===== src/rtl/mem_arb_pkg.sv =====
// Shared types and constants for the fetch/data memory arbiter.
package mem_arb_pkg;

  localparam int ADDR_W_DEF = 32;
  localparam int DATA_W_DEF = 32;

  localparam logic PORT_F = 1'b0;
  localparam logic PORT_D = 1'b1;

  typedef enum logic [1:0] {
    IDLE,
    ACCESS,
    RD_WAIT
  } state_t;

endpackage


===== src/rtl/rr_arbiter2.sv =====
// Two-way round-robin picker: on contention the port not
// granted last time wins.
module rr_arbiter2 (
  input  logic [1:0] req,
  input  logic       last,
  output logic [1:0] gnt,
  output logic       valid
);

  always_comb begin
    gnt = 2'b00;
    unique case (req)
      2'b01:   gnt = 2'b01;
      2'b10:   gnt = 2'b10;
      2'b11:   gnt = last ? 2'b01 : 2'b10;
      default: gnt = 2'b00;
    endcase
  end

  assign valid = |req;

endmodule


===== src/rtl/mem_arbiter.sv =====
// Single-outstanding memory arbiter between an instruction fetch
// port and a load/store port, with fixed-latency reads.
import mem_arb_pkg::*;

module mem_arbiter #(
  parameter int ADDR_W     = ADDR_W_DEF,
  parameter int DATA_W     = DATA_W_DEF,
  parameter int RD_LATENCY = 1
) (
  input  logic              clk,
  input  logic              reset,
  input  logic              f_req,
  input  logic [ADDR_W-1:0] f_addr,
  output logic              f_ack,
  output logic [DATA_W-1:0] f_rdata,
  input  logic              d_req,
  input  logic              d_we,
  input  logic [ADDR_W-1:0] d_addr,
  input  logic [DATA_W-1:0] d_wdata,
  output logic              d_ack,
  output logic [DATA_W-1:0] d_rdata,
  output logic              mem_en,
  output logic              mem_we,
  output logic [ADDR_W-1:0] mem_addr,
  output logic [DATA_W-1:0] mem_wdata,
  input  logic [DATA_W-1:0] mem_rdata,
  output logic              busy
);

  state_t     state;
  logic       cur;
  logic       last_grant;
  logic       lat_we;
  logic [1:0] cnt;
  logic [1:0] elig;
  logic [1:0] gnt;
  logic       gnt_valid;
  logic       sel;

  // A port whose ack is showing this cycle sits out one round.
  assign elig = {d_req & ~d_ack, f_req & ~f_ack};

  rr_arbiter2 u_rr (
    .req   (elig),
    .last  (last_grant),
    .gnt   (gnt),
    .valid (gnt_valid)
  );

  assign sel  = gnt[PORT_D] & ~gnt[PORT_F];
  assign busy = (state != IDLE);

  always_ff @(posedge clk) begin
    if (!reset) begin
      state      <= IDLE;
      cur        <= PORT_F;
      last_grant <= PORT_D;
      lat_we     <= 1'b0;
      cnt        <= '0;
      f_ack      <= 1'b0;
      d_ack      <= 1'b0;
      mem_en     <= 1'b0;
      mem_we     <= 1'b0;
      mem_addr   <= '0;
      mem_wdata  <= '0;
      f_rdata    <= '0;
      d_rdata    <= '0;
    end else begin
      f_ack  <= 1'b0;
      d_ack  <= 1'b0;
      mem_en <= 1'b0;
      mem_we <= 1'b0;
      unique case (state)
        IDLE: begin
          if (gnt_valid) begin
            cur        <= sel;
            last_grant <= sel;
            lat_we     <= sel & d_we;
            mem_addr   <= sel ? d_addr : f_addr;
            mem_wdata  <= sel ? d_wdata : '0;
            mem_en     <= 1'b1;
            mem_we     <= sel & d_we;
            state      <= ACCESS;
          end
        end
        ACCESS: begin
          if (lat_we) begin
            d_ack <= cur;
            f_ack <= ~cur;
            state <= IDLE;
          end else begin
            cnt   <= 2'(RD_LATENCY - 1);
            state <= RD_WAIT;
          end
        end
        RD_WAIT: begin
          if (cnt == 2'd0) begin
            if (cur) begin
              d_rdata <= mem_rdata;
              d_ack   <= 1'b1;
            end else begin
              f_rdata <= mem_rdata;
              f_ack   <= 1'b1;
            end
            state <= IDLE;
          end else begin
            cnt <= cnt - 2'd1;
          end
        end
        default: state <= IDLE;
      endcase
    end
  end

endmodule


===== config.mk =====
export PLATFORM = ihp-sg13g2
export DESIGN_NAME = mem_arbiter
export DESIGN_NICKNAME = d
export VERILOG_FILES = /design/src/rtl/mem_arb_pkg.sv /design/src/rtl/rr_arbiter2.sv /design/src/rtl/mem_arbiter.sv
export SDC_FILE = /design/constraint.sdc
export NUM_CORES = 1
export LEC_CHECK = 0
export ABC_AREA = 1
export BUFFER_PORTS_ARGS = -buffer_cell sg13g2_buf_2
export CORE_MARGIN = 20
export CORE_UTILIZATION = 55
export DETAILED_ROUTE_END_ITERATION = 16
export PLACE_DENSITY = 0.88
export SLEW_MARGIN = 20
export SYNTH_ARGS = -nofsm -noshare
export SYNTH_HDL_FRONTEND = slang
export SYNTH_SLANG_ARGS = --single-unit

===== constraint.sdc =====
create_clock -name clk -period 1.54 [get_ports clk]
set_input_delay 0.308 -clock clk [delete_from_list [all_inputs] [get_ports clk]]
set_output_delay 0.308 -clock clk [all_outputs]
set_load 0.02 [all_outputs]

==> reports/summary.txt, run 1 <==
Tap Cells = 0
Clk pwr share = 40.4%
HP Class = input pin to flip-flop
RSZ-0062 raised after global routing = no
Slowest-stage cell, CP = dfrbpq_1
Core Area = 24,900 sq um
#FFs+latches synth = 139
Final Skew = 0.00584 ns
Reg2reg start = state[1]
Post-synth top area cell = dfrbpq_1
Dpl hpwl = 25,400 um
Worst R2R Setup Slack = 0.29 ns
Synthesized area per cell = 17.3 sq um
Mapped Area = 14,300 sq um
Post-DR wirelength/cell = 24.0 um
GRT overflow = 0
Synth Instances = 826
Sequential area share after synthesis = 47.6%
Endpoints failing setup = 0
Die Y = 201 um
CTS Buf Count = 49
Drt pass-1 iters = 4
Cell-internal power = 8.81 mW
Layout overhead on the synthesized area = 30.7%
Crit path arrival time = 1.48 ns
Share of cells above drive strength 1 = 40.7%
Yosys top cell area share = 47.6%
P_leak = 542 nW
Nets = 1,452
Pwr per Cell Area = 587 nW/um^2
Crit Reg-Reg Endpoint = f_rdata[6]
Final Util = 75.0%
CTS hold repair buffers = 0
Die ar. = 40,500 sq um
Most instantiated library cell after synthesis = dfrbpq_1
Max clock buf depth = 3
TritonCTS clock tree = done
RePlAce Congestion = 0.558
Clk sinks = 139
MaxCap Viol Count = 0
Hold Crit Start = mem_rdata[30]
Final wirelength = 31,900 um
Starting Density = 57.4%
I/O pins = 266
Worst Tran Pin Value = 0.289 ns
Top post-synthesis cells by count = dfrbpq_1 (139), nor2_1 (125), nor2_2 (108)
Clock Latency Late Sink = 0.37 ns
Main synth FF type = dfrbpq_1
Initial antenna violation count = 0
Placed instance area = 17,100 sq um
Wire length of the first global-routing pass = 47,800 um
Setup CP Type = flip-flop to flip-flop
CP Capture Type = flip-flop
# resized after CTS = 0
Outcome = finished, violations left
Sw Ratio = 19.6%
Hold Path Stages = 3
Final Max Slew Viols = 0
DR iter-0 viols = 360
Fin area = 18,700 sq um
Worst hold endpoint = d_rdata[30]
Die Width = 201 um
Clock transition at path regs = 0.03 ns
Largest net degree at the start of global routing = 17
Seq pwr share = 47.9%
Port Buf Inserts = 265
Post CTS Setup Buffer Count = 0
Crit share post-route = 80.9%
Final worst hold slack = 0.135 ns
Crit path time final = 1.25 ns
Post-route ant nets = 0
Final Hold Fails = 0
Crit-path cells = nand2_2 > inv_4 > nand3_1 > buf_2 > inv_16 > buf_1 > nor2_2 > nor3_2
ANT cells = 0
Final TNS setup = 0 ns
Failing checks = fanout limit
Root buffer cell = buf_8
GRT Total Usage = 10.4%
Crit start category = flip-flop
Worst path max stage delay = 0.24 ns
Comb pwr share = 11.6%
DR DRC count = 0
Worst vdd ir = 6160 uV
H-tree levels = 5
Max-fanout violation count = 1
Mean number of vias per cell = 5.00
Main area contributors after synthesis = dfrbpq_1 (48%), nor2_2 (8.2%), nor3_2 (6.9%), nor2_1 (6.3%), buf_8 (6.3%)
Row Count = 41
R2R depth = 8
P_sw = 2.15 mW
Cell variety after synth = 28
CP required = 1.77 ns
Vias in the first global route = 6,986
Relative slew slack = 88.5%
YS warnings = 1
Fmax = 803 MHz
Worst-path fanout max = 8
Vias = 6,636
flip-flops by register name, summed over array words and instances, names as in the netlist:
name	flops
cur	1
f_ack	1
last_grant	1
f_rdata	32
d_ack	1
lat_we	1
mem_wdata	32
mem_we	1
d_rdata	32
state	2
mem_en	1
cnt	2
mem_addr	32
final cells by class:
| cell class | instances | area, sq um |
|---|---|---|
| clock buffer | 49 | 1500 |
| clock inverter | 11 | 59.9 |
| fill | 1071 | 6240 |
| inverter | 10 | 143 |
| multi-input combinational | 614 | 5930 |
| sequential | 139 | 6810 |
| tie | 139 | 1010 |
| timing repair buffer | 366 | 3220 |
cells by family after synthesis:
family | count (synthesis) | share of synthesized area (%)
other | 1 | 0.0508
AOI/OAI and AO/OA | 4 | 0.304
and+or+nand+nor | 610 | 41.2
DFF | 139 | 47.6
buffers and inverters | 72 | 10.8
layer usage:
layer | global-route usage [%] | wire length, um
Metal2 | 26.5 | 17100
Metal3 | 16.2 | 14000
Metal4 | 0.0551 | 771
Metal5 | 0 | 4
worst max-delay path, delay by kind of cell (launching register included):
family / cells / cell delay [ns]
flip-flops: 1 / 0.24
AND/OR/NAND/NOR: 4 / 0.36
buffers and inverters: 4 / 0.52
layout by cell type, fill, tap and decap left out, types with 2 or more instances in the layout:
master	synthesis	routed
nand2b_1	27	27
nand2b_2	8	8
tiehi	1	139
inv_4	3	3
inv_1	3	14
nand2_1	93	93
nor2_2	108	108
nor3_1	9	9
nor2_1	125	125
inv_16	2	2
dfrbpq_1	139	139
nor3_2	60	60
nor2b_2	15	15
nor2b_1	83	83
nand2_2	12	12
buf_16	8	16
buf_2	4	277
buf_1	9	85
buf_8	38	37
nand3_1	69	69
metrics by stage:
| stage | power, mW | worst slack, ns | std cells |
|---|---|---|---|
| 5_1_grt | 11.3 | 0.123 | 1328 |
| 4_1_cts | 11.0 | 0.235 | 1328 |
| 3_5_place_dp | 6.55 | 0.244 | 1268 |
| 3_3_place_gp | 6.53 | 0.274 | 1268 |
| 2_1_floorplan | 6.24 | 0.594 | 964 |
| 6_report | 11.0 | 0.295 | 1328 |
worst max path at each step:
stage | start | endpoint | slack (ns) | cells after the start
floorplan | state[0] | mem_addr[25] | 0.59 | 9
global placement | f_req | mem_wdata[24] | 0.27 | 8
detailed placement | d_req | mem_wdata[1] | 0.24 | 8
CTS | state[1] | f_rdata[6] | 0.24 | 8
global route | state[1] | f_rdata[6] | 0.12 | 8
finish | state[1] | f_rdata[6] | 0.29 | 8
power groups by stage:
| stage | clock network [mW] | logic [mW] | registers [mW] |
|---|---|---|---|
| floorplan | 0 | 0.853 | 5.39 |
| global placement | 0 | 1.24 | 5.29 |
| detailed placement | 0 | 1.26 | 5.29 |
| CTS | 4.45 | 1.27 | 5.26 |
| global route | 4.63 | 1.40 | 5.27 |
| finish | 4.43 | 1.28 | 5.26 |
Note: power is estimated with default switching activity, not from simulation.
==> inputs of run 2 (changes only) <==
Settings changed: CORE_UTILIZATION 55 to 48, PLACE_DENSITY 0.88 to 0.82.
Clock period 1.54 ns to 1.05 ns, I/O delays scaled along.
==> run 2 against run 1 <==
The flow still finishes with violations (fanout limit). Worst setup slack lost 0.27 ns. Sequential share of layout area shrank 1.8 points. Clock skew shrank 0.00097 ns. Global-route usage shrank 0.98 points. Non-clock buffer count grew 34.
==> reports/summary.txt, run 2 (synthesis gave the netlist of run 1 again) <==
Final Max Slew Viols = 0
Outcome = finished, violations left
Worst vdd ir = 20,600 uV
Setup CP Type = flip-flop to flip-flop
Vias = 6,547
Commonest non-fill, non-tap cell in the layout = buf_2
Max-fanout violation count = 1
CTS hold repair buffers = 0
Share of cells above drive strength 1 = 45.2%
Post-route ant nets = 0
Fillers = 1,371
Initial antenna violation count = 0
Post-DR wirelength/cell = 24.1 um
CP Buf/Inv Count = 5
Row Count = 44
GRT overflow = 0
Reg2reg start = state[0]
TritonCTS clock tree = done
I/O pins = 266
Pwr per Cell Area = 830 nW/um^2
RePlAce Congestion = 0.594
DR iter-0 viols = 225
Power consumption = 16.3 mW
Worst slack, placed = -0.126 ns
CP startpoint = state[0]
Crit path time final = 1.03 ns
HP Class = input pin to flip-flop
Dpl hpwl = 25,900 um
Clock Latency Late Sink = 0.36 ns
Clk sinks = 139
Relative slew slack = 91.4%
P_leak = 723 nW
Largest net degree at the start of global routing = 17
Worst-path fanout max = 8
Die Width = 213 um
H-tree levels = 5
Nets = 1,486
Worst path max stage delay = 0.20 ns
DP Cell Count = 1,286
CP required = 1.28 ns
Max clock buf depth = 3
Final Skew = 0.00487 ns
Final TNS setup = 0 ns
Failing checks = fanout limit
RSZ-0062 raised after global routing = yes
Post-route insts no fill = 1,362
Tap Cells = 0
CTS Buf Count = 49
GRT Total Usage = 9.42%
Fmax = 973 MHz
Drt pass-1 iters = 4
Die ar. = 45,200 sq um
Clock transition at path regs = 0.03 ns
Commonest cells after routing, fill and taps aside = buf_2 (292), tiehi (139), dfrbpq_1 (135), nor2_1 (121), nor2_2 (112)
Vias in the first global route = 7,118
Slowest-stage cell, CP = dfrbpq_2
Post-route worst setup slack = 0.0221 ns
Gate family responsible for the most delay along the worst path = buffers and inverters
Root buffer cell = buf_8
Hold Crit Start = mem_rdata[22]
Final wirelength = 32,800 um
Final Hold Fails = 0
Crit path arrival time = 1.26 ns
MaxCap Viol Count = 0
Crit start category = flip-flop
Die Y = 213 um
Wire length of the first global-routing pass = 48,400 um
ANT cells = 0
CP Capture Type = flip-flop
Core Area = 28,700 sq um
Layout overhead on the synthesized area = 37.5%
Worst Tran Pin Value = 0.216 ns
DR DRC count = 0
Port Buf Inserts = 265
Crit share post-route = 97.9%
Starting Density = 49.9%
Mean number of vias per cell = 4.81
Endpoints failing setup = 0
Crit-path cells = inv_8 > nand2_2 > inv_4 > nand3_1 > buf_8 > inv_16 > buf_1 > nor2_2 > nor3_2
==> run 2: cell count changes in the layout (fill, tap and decap cells not counted), moves of 15 or more <==
cell	previous run	this run
buf_2	277	292
buf_8	37	62
buf_1	85	54
buf_4	0	22
==> run 2: timing repair <==
item / CTS / global route
cloned: 0 / 0
endpoints found under the setup margin: 21 / 100
pin swaps: 0 / 6
setup buffers: 0 / 16
resized for setup: 1 / 40
==> run 2: final cells by class <==
type	count	area, sq um	area share, %
timing repair buffer	400	4180	21.3
clock buffer	49	1500	7.65
inverter	10	143	0.729
clock inverter	11	59.9	0.304
sequential	139	6820	34.7
tie	139	1010	5.13
multi-input combinational	614	5950	30.3
==> run 2: worst min-delay path: cells and delay by family <==
| family | cells | cell delay (ns) |
|---|---|---|
| AND/OR/NAND/NOR | 2 | 0.10 |
| buffers and inverters | 1 | 0.07 |
==> run 2: worst paths after layout <==
check | endpoint | slack (ns) | depth (start not counted)
hold reg to reg | f_rdata[5] | 0.30 | 2
setup / recovery | f_rdata[17] | 0.02 | 9
setup reg to reg | f_rdata[17] | 0.02 | 9
hold / removal | f_rdata[22] | 0.05 | 3
==> run 2: layer usage <==
| metal | vias to the layer above | GRT usage (%) | wire length (um) |
|---|---|---|---|
| Metal5 | - | 0 | 0 |
| Metal4 | 0 | 0.197 | 525 |
| Metal3 | 78 | 15.5 | 14700 |
| Metal2 | 2827 | 22.8 | 17600 |
| Metal1 | 3642 | - | - |
==> run 2: through the flow <==
stage               hold WS (ns)  cell area, sq um  util (%)
floorplan                  0.265             15300         -
global placement           0.296             17700      61.7
detailed placement         0.298             17700      61.8
CTS                       0.0192             19300      67.2
global route              0.0119             19700      68.6
finish                    0.0455             19700      68.6
==> run 2: where the power goes <==
part / switching [mW] / internal (mW) / total [mW]
combinational: 1.13 / 1.01 / 2.14
sequential: 0.119 / 7.59 / 7.71
clock: 1.94 / 4.54 / 6.48
total: 3.19 / 13.1 / 16.3
